==> src/rtl/dm_cmd_pkg.sv <==
// dm_cmd_pkg: datamover command/status field layout and arbiter FSM state type.
package dm_cmd_pkg;
    localparam int TAG_W         = 4;
    localparam int CMD_BTT_LSB   = 0;
    localparam int CMD_TYPE_BIT  = 23;
    localparam int CMD_EOF_BIT   = 30;
    localparam int CMD_ADDR_LSB  = 32;
    localparam logic CMD_TYPE_INCR = 1'b1;
    localparam int STS_TAG_LSB   = 0;
    localparam int STS_FLAGS_LSB = 4;
    localparam logic [3:0] DONE_INTERR = 4'b0001;

    typedef enum logic {
        CMD_IDLE  = 1'b0,
        CMD_VALID = 1'b1
    } cmd_state_t;
endpackage

==> src/rtl/dm_cmd_arbiter_rr_arbiter.sv <==
// rr_arbiter: round-robin pick of the first set request at or above ptr, wrapping.
module rr_arbiter #(
    parameter int N  = 4,
    parameter int IW = $clog2(N)
) (
    input  logic [N-1:0]  req,
    input  logic [IW-1:0] ptr,
    output logic [N-1:0]  grant,
    output logic [IW-1:0] idx,
    output logic          any
);
    localparam logic [N-1:0] ONE = {{(N-1){1'b0}}, 1'b1};

    // Scan downward so the nearest request to ptr is the last one written.
    always_comb begin
        idx = '0;
        any = 1'b0;
        for (int k = N - 1; k >= 0; k--) begin
            if (req[(int'(ptr) + k) % N]) begin
                idx = IW'((int'(ptr) + k) % N);
                any = 1'b1;
            end
        end
    end

    assign grant = any ? (ONE << idx) : '0;
endmodule

==> src/rtl/dm_cmd_arbiter.sv <==
// dm_cmd_arbiter: round-robin sharing of one datamover cmd/status pair among NUM_REQ requesters.
module dm_cmd_arbiter
    import dm_cmd_pkg::*;
#(
    parameter int NUM_REQ    = 4,
    parameter int ADDR_WIDTH = 32,
    parameter int BTT_WIDTH  = 23,
    parameter int CMD_WIDTH  = ADDR_WIDTH + 40
) (
    input  logic                          clk,
    input  logic                          aresetn,
    input  logic [NUM_REQ-1:0]            req_valid,
    output logic [NUM_REQ-1:0]            req_ready,
    input  logic [NUM_REQ*ADDR_WIDTH-1:0] req_addr,
    input  logic [NUM_REQ*BTT_WIDTH-1:0]  req_btt,
    input  logic [NUM_REQ-1:0]            req_eof,
    output logic                          cmd_tvalid,
    input  logic                          cmd_tready,
    output logic [CMD_WIDTH-1:0]          cmd_tdata,
    input  logic                          sts_tvalid,
    output logic                          sts_tready,
    input  logic [7:0]                    sts_tdata,
    output logic [NUM_REQ-1:0]            done_valid,
    output logic [NUM_REQ*4-1:0]          done_status,
    output logic [NUM_REQ-1:0]            irq_pending,
    input  logic [NUM_REQ-1:0]            irq_clear,
    output logic                          irq,
    output logic                          proto_err
);
    localparam int IW = $clog2(NUM_REQ);
    localparam logic [NUM_REQ-1:0] ONE = {{(NUM_REQ-1){1'b0}}, 1'b1};

    cmd_state_t state, state_n;
    logic run, any, take, btt_nz, sts_hit;
    logic [NUM_REQ-1:0] busy, eligible, grant, sts_set, zero_set, done_set;
    logic [IW-1:0] rr_ptr, gidx;
    logic [ADDR_WIDTH-1:0] g_addr;
    logic [BTT_WIDTH-1:0] g_btt;
    logic [TAG_W-1:0] sts_tag;
    logic [15:0] busy16;
    logic [CMD_WIDTH-1:0] cmd_q, cmd_d;

    assign eligible = req_valid & ~busy;

    rr_arbiter #(.N(NUM_REQ)) u_rr (
        .req  (eligible),
        .ptr  (rr_ptr),
        .grant(grant),
        .idx  (gidx),
        .any  (any)
    );

    assign g_addr   = req_addr[int'(gidx)*ADDR_WIDTH +: ADDR_WIDTH];
    assign g_btt    = req_btt[int'(gidx)*BTT_WIDTH +: BTT_WIDTH];
    assign take     = run && state == CMD_IDLE && any;
    assign btt_nz   = |g_btt;
    assign sts_tag  = sts_tdata[STS_TAG_LSB +: TAG_W];
    assign busy16   = 16'(busy);
    assign sts_hit  = int'(sts_tag) < NUM_REQ && busy16[sts_tag];
    assign sts_set  = (run && sts_tvalid && sts_hit) ? (ONE << sts_tag) : '0;
    assign zero_set = (take && !btt_nz) ? grant : '0;
    assign done_set = sts_set | zero_set;
    assign sts_tready = run;
    assign cmd_tdata  = cmd_q;

    always_comb begin
        cmd_d = '0;
        cmd_d[CMD_BTT_LSB +: BTT_WIDTH] = g_btt;
        cmd_d[CMD_TYPE_BIT] = CMD_TYPE_INCR;
        cmd_d[CMD_EOF_BIT] = req_eof[gidx];
        cmd_d[CMD_ADDR_LSB +: ADDR_WIDTH] = g_addr;
        cmd_d[CMD_ADDR_LSB + ADDR_WIDTH +: TAG_W] = TAG_W'(gidx);
    end

    always_ff @(posedge clk or negedge aresetn) begin
        if (!aresetn) state <= CMD_IDLE;
        else state <= state_n;
    end

    always_comb begin
        state_n = (state == CMD_IDLE) ? ((take && btt_nz) ? CMD_VALID : CMD_IDLE)
                                      : (cmd_tready ? CMD_IDLE : CMD_VALID);
    end

    always_comb begin
        cmd_tvalid = state == CMD_VALID;
        req_ready  = take ? grant : '0;
    end

    always_ff @(posedge clk or negedge aresetn) begin
        if (!aresetn) begin
            run         <= 1'b0;
            rr_ptr      <= '0;
            busy        <= '0;
            cmd_q       <= '0;
            done_valid  <= '0;
            done_status <= '0;
            irq_pending <= '0;
            irq         <= 1'b0;
            proto_err   <= 1'b0;
        end else begin
            run         <= 1'b1;
            busy        <= (busy & ~sts_set) | ((take && btt_nz) ? grant : '0);
            done_valid  <= done_set;
            irq_pending <= (irq_pending & ~irq_clear) | done_set;
            irq         <= |irq_pending;
            proto_err   <= proto_err | (run && sts_tvalid && !sts_hit);
            if (take) rr_ptr <= (int'(gidx) == NUM_REQ - 1) ? '0 : gidx + 1'b1;
            if (take && btt_nz) cmd_q <= cmd_d;
            for (int i = 0; i < NUM_REQ; i++)
                if (done_set[i])
                    done_status[i*4 +: 4] <= zero_set[i] ? DONE_INTERR : sts_tdata[STS_FLAGS_LSB +: 4];
        end
    end
endmodule
==> config.mk <==
export PLATFORM = ihp-sg13g2
export DESIGN_NAME = dm_cmd_arbiter
export DESIGN_NICKNAME = d
export VERILOG_FILES = /design/src/rtl/dm_cmd_pkg.sv /design/src/rtl/dm_cmd_arbiter_rr_arbiter.sv /design/src/rtl/dm_cmd_arbiter.sv
export SDC_FILE = /design/constraint.sdc
export NUM_CORES = 1
export LEC_CHECK = 0
export BUFFER_PORTS_ARGS = -buffer_cell sg13g2_buf_4
export CORE_ASPECT_RATIO = 0.7
export CORE_MARGIN = 25
export CORE_UTILIZATION = 35
export CTS_CLUSTER_DIAMETER = 120
export DETAILED_ROUTE_END_ITERATION = 10
export PLACE_DENSITY = 0.65
export SLEW_MARGIN = 20
export SYNTH_ARGS = -nofsm -noshare
export SYNTH_HDL_FRONTEND = slang
export SYNTH_SLANG_ARGS = --single-unit
==> constraint.sdc <==
create_clock -name clk -period 2.2 [get_ports clk]
set_input_delay 0.33 -clock clk [delete_from_list [all_inputs] [get_ports clk]]
set_output_delay 0.33 -clock clk [all_outputs]
set_load 0.01 [all_outputs]
-- After elaboration in Yosys (flattened, before gate mapping)
Index checks and enable logic that the tools add are counted.
- memory bits (writable): 0
- memories: 0
- ROM bits: 0
- logic and storage cells: 95
- input bits: 244
- bits in latches: 0
- output and inout bits: 104
- register bits after elaboration: 93
- shift operators: 4
- $add $sub $neg: 4
- divide/modulo/power cells: 0
- reduce and logical (&&, ||, !) cells: 15
- mux-type cells: 36
- $lt $le $gt $ge: 7
- eq/ne operators: 1
- bitwise gates (word level): 14
- $mul: 1
- operator list (cell ; number):
    indexed part select 128 x 8 -> 32 bit ; 1
    indexed part select 92 x 8 -> 23 bit ; 1
    2-to-1 mux 4 bit ; 9
    OR reduction 23 bit ; 1
    2-to-1 mux 1 bit ; 16
    bitwise AND 4 bit ; 3
    < comparator 3 x 4 -> 1 bit, second input constant ; 3
    NOT 4 bit ; 3
    OR 4 bit ; 3
    binary-select mux 1 bit (select 2 bit) ; 5
    2-to-1 mux 2 bit ; 5
    logical AND 1 bit ; 8
    multiplier 2 x 5 -> 7 bit, second input constant ; 1
    < comparator 2 x 3 -> 1 bit, second input constant ; 2
    OR reduction 2 bit ; 3
    < comparator 4 x 5 -> 1 bit, second input constant ; 1
    adder 2 x 1 -> 2 bit, second input constant ; 2
    adder 2 bit, second input constant ; 2
    binary-select mux 1 bit (select 4 bit) ; 1
    < comparator 4 x 3 -> 1 bit, second input constant ; 1
    OR reduction 4 bit ; 1
    left shift 1 x 2 -> 4 bit, first input constant ; 1
    left shift 1 x 4 -> 4 bit, first input constant ; 1
    bitwise AND 1 bit, first input constant ; 3
    other kinds (4) ; 5

-- Longest topological paths before layout
Gate-level depths: netlist (run 1).
- depth after elaboration: 18
- depth in mapped cells: 12
- mapped depth without buffers: 8

-- Modules after synthesis
Synthesis (run 1) repeated with hierarchy kept, for this count alone.
- cells, all modules: 423
- area, all modules: 10019.0 um^2
- by module, submodules not included (module ; cells an instance ; seq. area each (um^2) ; instances ; area an instance (um^2)):
    dm_cmd_arbiter ; 390 ; 4556.0 ; 1 ; 9676.1
    rr_arbiter ; 33 ; 0.0 ; 1 ; 342.9

-- Worst setup path after synthesis (run 1)
OpenSTA, ideal clock, no wires.
- path type: input to register
- from: input req_valid[2]
- to: register cmd_q[13], in the netlist cmd_tdata[13]
- data required time: 2077 ps
- path slack: 163 ps
- cell stages on the path: 11
- library setup time: 123 ps
- arrival time: 1914 ps
- path buffers: 3
- cell sequence: nor2b_2 a21o_1 o21ai_1 buf_8 mux4_1 nor4_2 nand4_1 o21ai_1 buf_8 buf_16 mux2_2
- longest elaborated chain between the ends: 12
- elaborated cells on any way between the ends: 25
- those cells by class: mul: 1; shift: 1; mux: 19; bitwise: 1; reduce/logical: 3
- RTL lines (element ; RTL line ; RTL):
    from (decl) ; dm_cmd_arbiter.sv:12 ; input logic [NUM_REQ-1:0] req_valid,
    bitwise AND 4 bit (*) ; dm_cmd_arbiter.sv:43 ; assign eligible = req_valid & ~busy;
    binary-select mux 1 bit (select 2 bit) ; dm_cmd_arbiter_rr_arbiter.sv:19 ; if (req[(int'(ptr) + k) % N]) begin
    2-to-1 mux 1 bit (implied by the code) (2 in series) ; dm_cmd_arbiter_rr_arbiter.sv:19 ;
    2-to-1 mux 2 bit (4 in series) ; dm_cmd_arbiter_rr_arbiter.sv:19 ;
    multiplier 2 x 5 -> 7 bit ; dm_cmd_arbiter.sv:54 ; assign g_btt = req_btt[int'(gidx)*BTT_WIDTH +: BTT_WIDTH];
    indexed part select 92 x 8 -> 23 bit ; dm_cmd_arbiter.sv:54 ;
    OR reduction 23 bit ; dm_cmd_arbiter.sv:56 ; assign btt_nz = |g_btt;
    logical AND 1 bit ; dm_cmd_arbiter.sv:109 ; if (take && btt_nz) cmd_q <= cmd_d;
    to (signal assigned) ; dm_cmd_arbiter.sv:109 ;
    to (decl) ; dm_cmd_arbiter.sv:41 ; logic [CMD_WIDTH-1:0] cmd_q, cmd_d;
Mark *: on every way between the ends. The rest lies on a longest branch, timed or not. The select of a mux whose other input is x is not followed.
A chain may end at the register's enable or synchronous reset.

-- Worst setup path in the final report (run 1)
- from: register busy[0]
- to: register cmd_q[61], in the netlist cmd_tdata[61]
- longest elaborated chain between the ends: 13
- elaborated cells on any way between the ends: 27
- those cells by class: mul: 1; shift: 2; mux: 19; bitwise: 2; reduce/logical: 3
- RTL lines (element ; RTL line ; RTL):
    from (decl) ; dm_cmd_arbiter.sv:35 ; logic [NUM_REQ-1:0] busy, eligible, grant, sts_set, zero_set, done_set;
    from (signal assigned) ; dm_cmd_arbiter.sv:103 ; busy <= (busy & ~sts_set) | ((take && btt_nz) ? grant : '0);
    NOT 4 bit (*) ; dm_cmd_arbiter.sv:43 ;
    bitwise AND 4 bit (*) ; dm_cmd_arbiter.sv:43 ;
    binary-select mux 1 bit (select 2 bit) ; dm_cmd_arbiter_rr_arbiter.sv:19 ;
    2-to-1 mux 1 bit (implied by the code) (2 in series) ; dm_cmd_arbiter_rr_arbiter.sv:19 ;
    2-to-1 mux 2 bit (4 in series) ; dm_cmd_arbiter_rr_arbiter.sv:19 ;
    multiplier 2 x 5 -> 7 bit ; dm_cmd_arbiter.sv:54 ;
    indexed part select 92 x 8 -> 23 bit ; dm_cmd_arbiter.sv:54 ;
    OR reduction 23 bit ; dm_cmd_arbiter.sv:56 ;
    logical AND 1 bit ; dm_cmd_arbiter.sv:109 ;
Marks and branches as above.

==> results of run 1 <==
## cells in the mapped netlist
library cell,number
a21o_1,26
a21oi_1,3
a22oi_1,14
and2_1,12
and3_1,1
buf_1,28
buf_16,8
buf_2,3
buf_8,4
dfrbpq_1,93
inv_1,21
mux2_1,21
mux2_2,35
mux4_1,56
nand2_1,33
nand2b_1,3
nand3_1,6
nand3b_1,1
nand4_1,2
nor2_1,14
nor2b_1,4
nor2b_2,2
nor3_1,5
nor4_1,14
nor4_2,1
o21ai_1,17
or2_1,2
or3_1,2
tiehi,1
tielo,1
xnor2_1,1
## where the power goes
| group | switching, mW | internal [mW] | total, mW |
|---|---|---|---|
| clock | 0.514 | 1.09 | 1.61 |
| combinational | 1.32 | 2.37 | 3.69 |
| sequential | 0.250 | 3.14 | 3.39 |
| total | 2.08 | 6.60 | 8.69 |
## area by class of cell
| class | instances | area, um2 |
|---|---|---|
| Multi-Input combinational cell | 275 | 4800 |
| Inverter | 21 | 114 |
| Timing Repair Buffer | 410 | 5690 |
| Clock inverter | 3 | 16.3 |
| Clock buffer | 17 | 749 |
| Sequential cell | 93 | 4560 |
| Tie cell | 14 | 102 |
| Fill cell | 1449 | 12400 |
## worst max-delay path by stage
stage	startpoint	endpoint	slack (ns)	cells past startpoint
after global placement	req_valid[0]	cmd_tdata[34]	-0.16	12
after CTS	rr_ptr[1]	req_ready[1]	0.03	10
after detailed placement	req_valid[0]	cmd_tdata[41]	-0.19	12
after floorplan	req_valid[2]	cmd_tdata[13]	0.16	11
final	busy[0]	cmd_tdata[61]	0.11	13
after global routing	rr_ptr[1]	cmd_tdata[58]	0.003	14
## placed cells by master (no fill, tap or decap), types with 4 or more instances in the layout
cell type    n
and2_1      12
buf_1       54
a22oi_1     14
nor2b_1      4
buf_4      337
dfrbpq_1    90
mux2_1      21
o21ai_1     17
a21o_1      26
mux2_2      35
buf_2        6
inv_1       24
tielo       13
nor4_1      14
nor2_1      14
mux4_1      56
nand3_1      6
buf_16      18
buf_8       12
nor3_1       4
nand2_1     33
## critical path: stages, from the launching register on
cell	delay (ns)
dfrbpq_2	0.20
nand3b_1	0.13
and3_1	0.11
o21ai_1	0.12
buf_8	0.12
mux4_1	0.24
nor4_2	0.17
nand4_1	0.13
buf_2	0.11
o21ai_1	0.15
buf_8	0.14
buf_16	0.08
buf_1	0.09
mux2_1	0.17
## kinds of logic after synthesis
kind of cell / Yosys count / share of synthesized area (%)
flip-flops: 93 / 44.8
buffers and inverters: 64 / 7.89
XOR/XNOR: 1 / 0.143
other: 2 / 0.143
multiplexers: 112 / 31.6
AND/OR/NAND/NOR: 102 / 8.89
AO/OA/AOI/OAI: 60 / 6.53
## state kept, by name, summed over array words and instances (netlist names), 2 cells and up
register     flops
cmd_tdata       59
done_status     16
busy             4
done_valid       4
irq_pending      4
rr_ptr           2
## layer usage
metal | part of all wire [%] | vias to the layer above | global-route usage (%)
Metal5 | 0 | - | 0
Metal3 | 48 | 70 | 15.8
Metal4 | 0.90 | 0 | 0
Metal1 | - | 2529 | -
Metal2 | 51 | 2349 | 21.4
## stage by stage
stage                     cells  hold WS [ns]  TNS [ns]  util [%]  setup WS, ns
after floorplan             446         0.282         0         -         0.163
after global placement      810         0.276     -6.57      53.6        -0.163
after detailed placement    810         0.279     -7.48      53.6        -0.187
after CTS                   831         0.165         0      56.3        0.0310
after global routing        833         0.158         0      56.5       0.00313
final                       833         0.186         0      56.5         0.113
## repair_timing
item,CTS,global route
setup endpoints to repair,38,45
gates resized for setup,1,7
setup buffers,1,2
pin swaps,1,5
==> run summary, run 1 <==
WORST SETUP PATH
--------------------------------------------------------------------------------------
R2r worst-path depth                                                                13
Register-to-Register Setup Slack                                               0.11 ns
Largest fanout on the critical path                                                  7
Startpoint-to-endpoint class of the critical path                           reg -> reg
Kind of end point of the critical path                                       flip-flop
Setup crit start kind                                                        flip-flop
Data required time of the worst path                                           2.38 ns
Crit path DAT                                                                  2.26 ns
Terminus of the critical flop-to-flop path                                cmd_tdata[61]
Critical R2R Launch                                                            busy[0]

SYNTHESIS
--------------------------------------------------------------------------------------
Number of distinct standard cells referenced by the synthesized netlist             31
YS warnings                                                                          1
Top area cells in the synthesized netlist                                 dfrbpq_1 45%, mux4_1 21%, mux2_2 6.9%, mux2_1 3.7%, buf_16 3.6%
Proportion of synthesized chip area in sequential cells                          44.8%
Largest area contributor in the netlist                                       dfrbpq_1
Average footprint of a synthesized cell                                       23.4 um2
Synth Instances                                                                    434
Total of flip-flops plus latches after synthesis                                    93
Cell Area, Synth                                                            0.0102 mm2
Area share of the largest cell type after synthesis                              44.8%

GLOBAL ROUTING
--------------------------------------------------------------------------------------
Pin count of the biggest net entering global routing                                17
Number of antenna violations at the first check in global routing                    0
Grt total ovfl                                                                       0
All-layer global routing usage                                                   9.15%
Number of global-route vias before repair                                         5652
Wire length of the first global-routing pass                                  48500 um

ROUTING
--------------------------------------------------------------------------------------
Routed vias                                                                       4948
Routed length on Metal4                                                         309 um
Post-detailed-route count of antenna-violating nets                                  0
Post-route DRC                                                                       0
Post-detailed-routing wire length                                             34300 um
Average detailed-routed wire length per instance                               41.2 um
Routed wire length on Metal3                                                  16500 um
Total iterations of the first detailed-routing run                                   4
Drt initial violations                                                             286
Via-per-instance ratio                                                            5.94
Routed length on Metal2                                                       17500 um

STA
--------------------------------------------------------------------------------------
Peak clock frequency supported by timing                                     0.479 GHz
Period utilisation layout                                                        94.9%
Max-fanout violation count                                                           1
Unrepaired setup endpoints after global routing                                  false
Hold violation count in the final report                                             0
Final setup violation count                                                          0
Slew of the pin with the lowest slew margin                                   0.386 ns
Final critical delay including setup and external delays                       2.09 ns
Worst clock skew                                                            0.00463 ns
Max_slew headroom                                                                84.6%
Final Max Tran Viols                                                                 0

CLOCK NETWORK
--------------------------------------------------------------------------------------
CTS Root Buffer Type                                                             buf_8
Clock insertion delay at the later pin of the skew report                      0.30 ns
Num Clock Sinks                                                                     93
Clock-pin slew on the worst setup and hold paths                               0.03 ns
Number of buffers on the longest clock path                                          2
H-tree depth                                                                         4
Number of buffers created by CTS                                                    17
Clock tree from TritonCTS                                                         done
Number of hold buffers added after cts                                               0

PLACEMENT
--------------------------------------------------------------------------------------
Number of buffers inserted by port buffering                                       334
Area after DPL                                                              0.0152 mm2
Final weighted congestion in routability-driven placement                        0.637
DP HPWL                                                                       30500 um

FINAL LAYOUT
--------------------------------------------------------------------------------------
Area growth, synth to finish                                                     57.7%
Fraction of layout instances using a drive strength above 1                      49.8%
Diode count                                                                          0
Post-route standard cell area excluding fillers                             0.0160 mm2
Count of nets after finishing                                                     1076

FLOORPLANNING
--------------------------------------------------------------------------------------
Horiz. Die Dim                                                                  254 um
Area inside the core boundary                                               0.0284 mm2
Total number of tap cells                                                            0
Num rows                                                                            37
Starting Density                                                                 35.8%
Area of the die                                                             0.0489 mm2
IO Pins                                                                            348
Die Height                                                                      193 um

STATUS
--------------------------------------------------------------------------------------
Violated checks                                                           max-fanout violations
Result of the run                                                         complete, but fails checks

PWR
--------------------------------------------------------------------------------------
Total power after layout                                                       8.69 mW
Worst IR drop on VDD                                                         0.00513 V
Pwr/cell area                                                               542 mW/mm2
Leakage power summed over all cells                                             942 nW

WORST HOLD PATH
--------------------------------------------------------------------------------------
Hold Startpoint                                                             cmd_tready
Min-Delay Path Class                                                         in -> reg
Sink of the worst hold path                                                 cmd_tvalid
Number of stages on the worst hold path                                              2

RUN
--------------------------------------------------------------------------------------
Count of max-cap constraint violations                                               0

Note: power is estimated with default switching activity, not from simulation.
==> run 2, diff against run 1 <==
Settings changed: CORE_ASPECT_RATIO 0.7 to default.
==> run summary, run 2 (synthesis gave the netlist of run 1 again) <==
WORST SETUP PATH
--------------------------------------------------------------------------------
Cells traversed along the worst timing path                         nand3b_1, and3_1, o21ai_1, buf_8, buf_2, mux4_1, or3_1, o21ai_1, buf_2, buf_8, buf_2, mux2_2
Startpoint-to-endpoint class of the critical path                     reg -> reg
Largest fanout on the critical path                                            8
Peak per-stage delay on the critical path                                0.28 ns
Number of buffer and inverter stages on the critical path                      5
Crit path DAT                                                            2.29 ns
Kind of end point of the critical path                                 flip-flop
Top cell family by delay on the critical path                       buffers and inverters
Most used cell, CP                                                         buf_2
Setup crit start kind                                                  flip-flop
Data required time of the worst path                                     2.39 ns
Critical-path cell with the highest stage delay                           mux4_1

PWR
--------------------------------------------------------------------------------
Pwr/cell area                                                         540 mW/mm2
Total power after layout                                                 8.65 mW
Worst IR drop on VDD                                                   0.00475 V
Leakage power summed over all cells                                       934 nW

GLOBAL ROUTING
--------------------------------------------------------------------------------
All-layer global routing usage                                             9.25%
Pin count of the biggest net entering global routing                          17
Number of global-route vias before repair                                   5664
Number of antenna violations at the first check in global routing              0
Grt total ovfl                                                                 0
Wire length of the first global-routing pass                            48100 um

ROUTING
--------------------------------------------------------------------------------
Post-detailed-route count of antenna-violating nets                            0
Routed vias                                                                 4953
Routed length on Metal2                                                 17700 um
Post-detailed-routing wire length                                       34100 um
Routed wire length on Metal3                                            16000 um
Routed length on Metal4                                                   360 um
Post-route DRC                                                                 0
Drt initial violations                                                       212
Total iterations of the first detailed-routing run                             4
Average detailed-routed wire length per instance                         40.6 um
Via-per-instance ratio                                                      5.90

FLOORPLANNING
--------------------------------------------------------------------------------
IO Pins                                                                      348
Area inside the core boundary                                         0.0283 mm2
Starting Density                                                           36.0%
Die Height                                                                220 um
Total number of tap cells                                                      0
Area of the die                                                       0.0486 mm2
Horiz. Die Dim                                                            220 um
Num rows                                                                      44

FINAL LAYOUT
--------------------------------------------------------------------------------
Most used cells in the layout excluding fill and tap cells          336 x buf_4, 92 x dfrbpq_1, 56 x mux4_1, 56 x buf_1, 35 x mux2_2
Largest register FFs                                                          59
Most common library cell in the layout ignoring fill and taps              buf_4
Diode count                                                                    0
Number of fillers in the final layout                                       1443
Count of nets after finishing                                               1082
Area growth, synth to finish                                               57.5%
Fraction of layout instances using a drive strength above 1                49.6%

STA
--------------------------------------------------------------------------------
Tightest hold margin                                                    0.176 ns
Hold violation count in the final report                                       0
Final Max Tran Viols                                                           0
Peak clock frequency supported by timing                               0.476 GHz
Slew of the pin with the lowest slew margin                             0.398 ns
Max_slew headroom                                                          84.1%
Period utilisation layout                                                  95.6%
Max-fanout violation count                                                     1
Final setup violation count                                                    0
Worst clock skew                                                      0.00310 ns
Final critical delay including setup and external delays                 2.10 ns

CLOCK NETWORK
--------------------------------------------------------------------------------
Number of hold buffers added after cts                                         0
Num Clock Sinks                                                               93
CTS Root Buffer Type                                                       buf_8
H-tree depth                                                                   4
Clock-pin slew on the worst setup and hold paths                         0.03 ns
Number of buffers on the longest clock path                                    2
Clock tree from TritonCTS                                                   done
Clock insertion delay at the later pin of the skew report                0.30 ns
Number of buffers created by CTS                                              17

PLACEMENT
--------------------------------------------------------------------------------
Number of buffers inserted by port buffering                                 334
DP HPWL                                                                 30000 um
Final weighted congestion in routability-driven placement                  0.633

WORST HOLD PATH
--------------------------------------------------------------------------------
Min-Delay Path Class                                                   in -> reg

STATUS
--------------------------------------------------------------------------------
Violated checks                                                     max-fanout violations
Result of the run                                                   complete, but fails checks

RUN
--------------------------------------------------------------------------------
Count of max-cap constraint violations                                         0

==> run 2: changes by cell type in the layout (fill, tap and decap cells not counted), moves of 2 or more <==
cell,change
buf_2,+7
buf_1,+2
dfrbpq_2,-2
dfrbpq_1,+2
==> run 2: report_power, final <==
part           internal (mW)  switching [mW]  total (mW)
sequential              3.14           0.252        3.39
combinational           2.36            1.28        3.65
clock                   1.09           0.521        1.61
total                   6.59            2.06        8.65
==> run 2: stage by stage <==
step / TNS [ns] / setup slack (ns) / cell area, um2 / cells / util [%]
3_3_place_gp: -0.634 / -0.0594 / 15200 / 816 / 53.8
6_report: 0 / 0.0975 / 16000 / 839 / 56.7
4_1_cts: 0 / 0.0170 / 16000 / 836 / 56.5
2_1_floorplan: 0 / 0.163 / 10300 / 446 / -
3_5_place_dp: -5.60 / -0.187 / 15200 / 816 / 53.8
5_1_grt: -0.407 / -0.0232 / 16000 / 839 / 56.7
==> run 2: cell type report <==
class / instances / area, um2 / share of cell area (%)
timing repair buffer: 416 / 5680 / 35.5
inverter: 21 / 114 / 0.714
clock inverter: 3 / 16.3 / 0.102
sequential: 93 / 4560 / 28.5
tie: 14 / 102 / 0.634
clock buffer: 17 / 749 / 4.68
multi-input combinational: 275 / 4800 / 29.9
==> run 2: worst paths after layout <==
path | start | cells past startpoint | slack, ns | end
max | busy[0] | 12 | 0.1 | cmd_tdata[13]
min | cmd_tready | 2 | 0.18 | cmd_tvalid
max reg2reg | busy[0] | 12 | 0.1 | cmd_tdata[13]
min reg2reg | done_status[11] | 2 | 0.29 | done_status[11]
max in group asynchronous | aresetn | 3 | 1.45 | cmd_tdata[47]
min in group asynchronous | aresetn | 2 | 0.39 | irq_pending[2]
==> run 2: layer usage <==
layer	vias to the layer above	GRT usage (%)	share of wire, %
Metal3	82	15.6	47
Metal5	-	0	0.032
Metal2	2318	22.0	52
Metal1	2547	-	-
Metal4	6	0.0636	1.1
==> run 2: what timing repair did <==
action / CTS / global route
hold endpoints to repair: 0 / 0
setup buffers: 0 / 4
gates resized for setup: 1 / 5
pin swaps: 0 / 5
setup endpoints to repair: 11 / 50
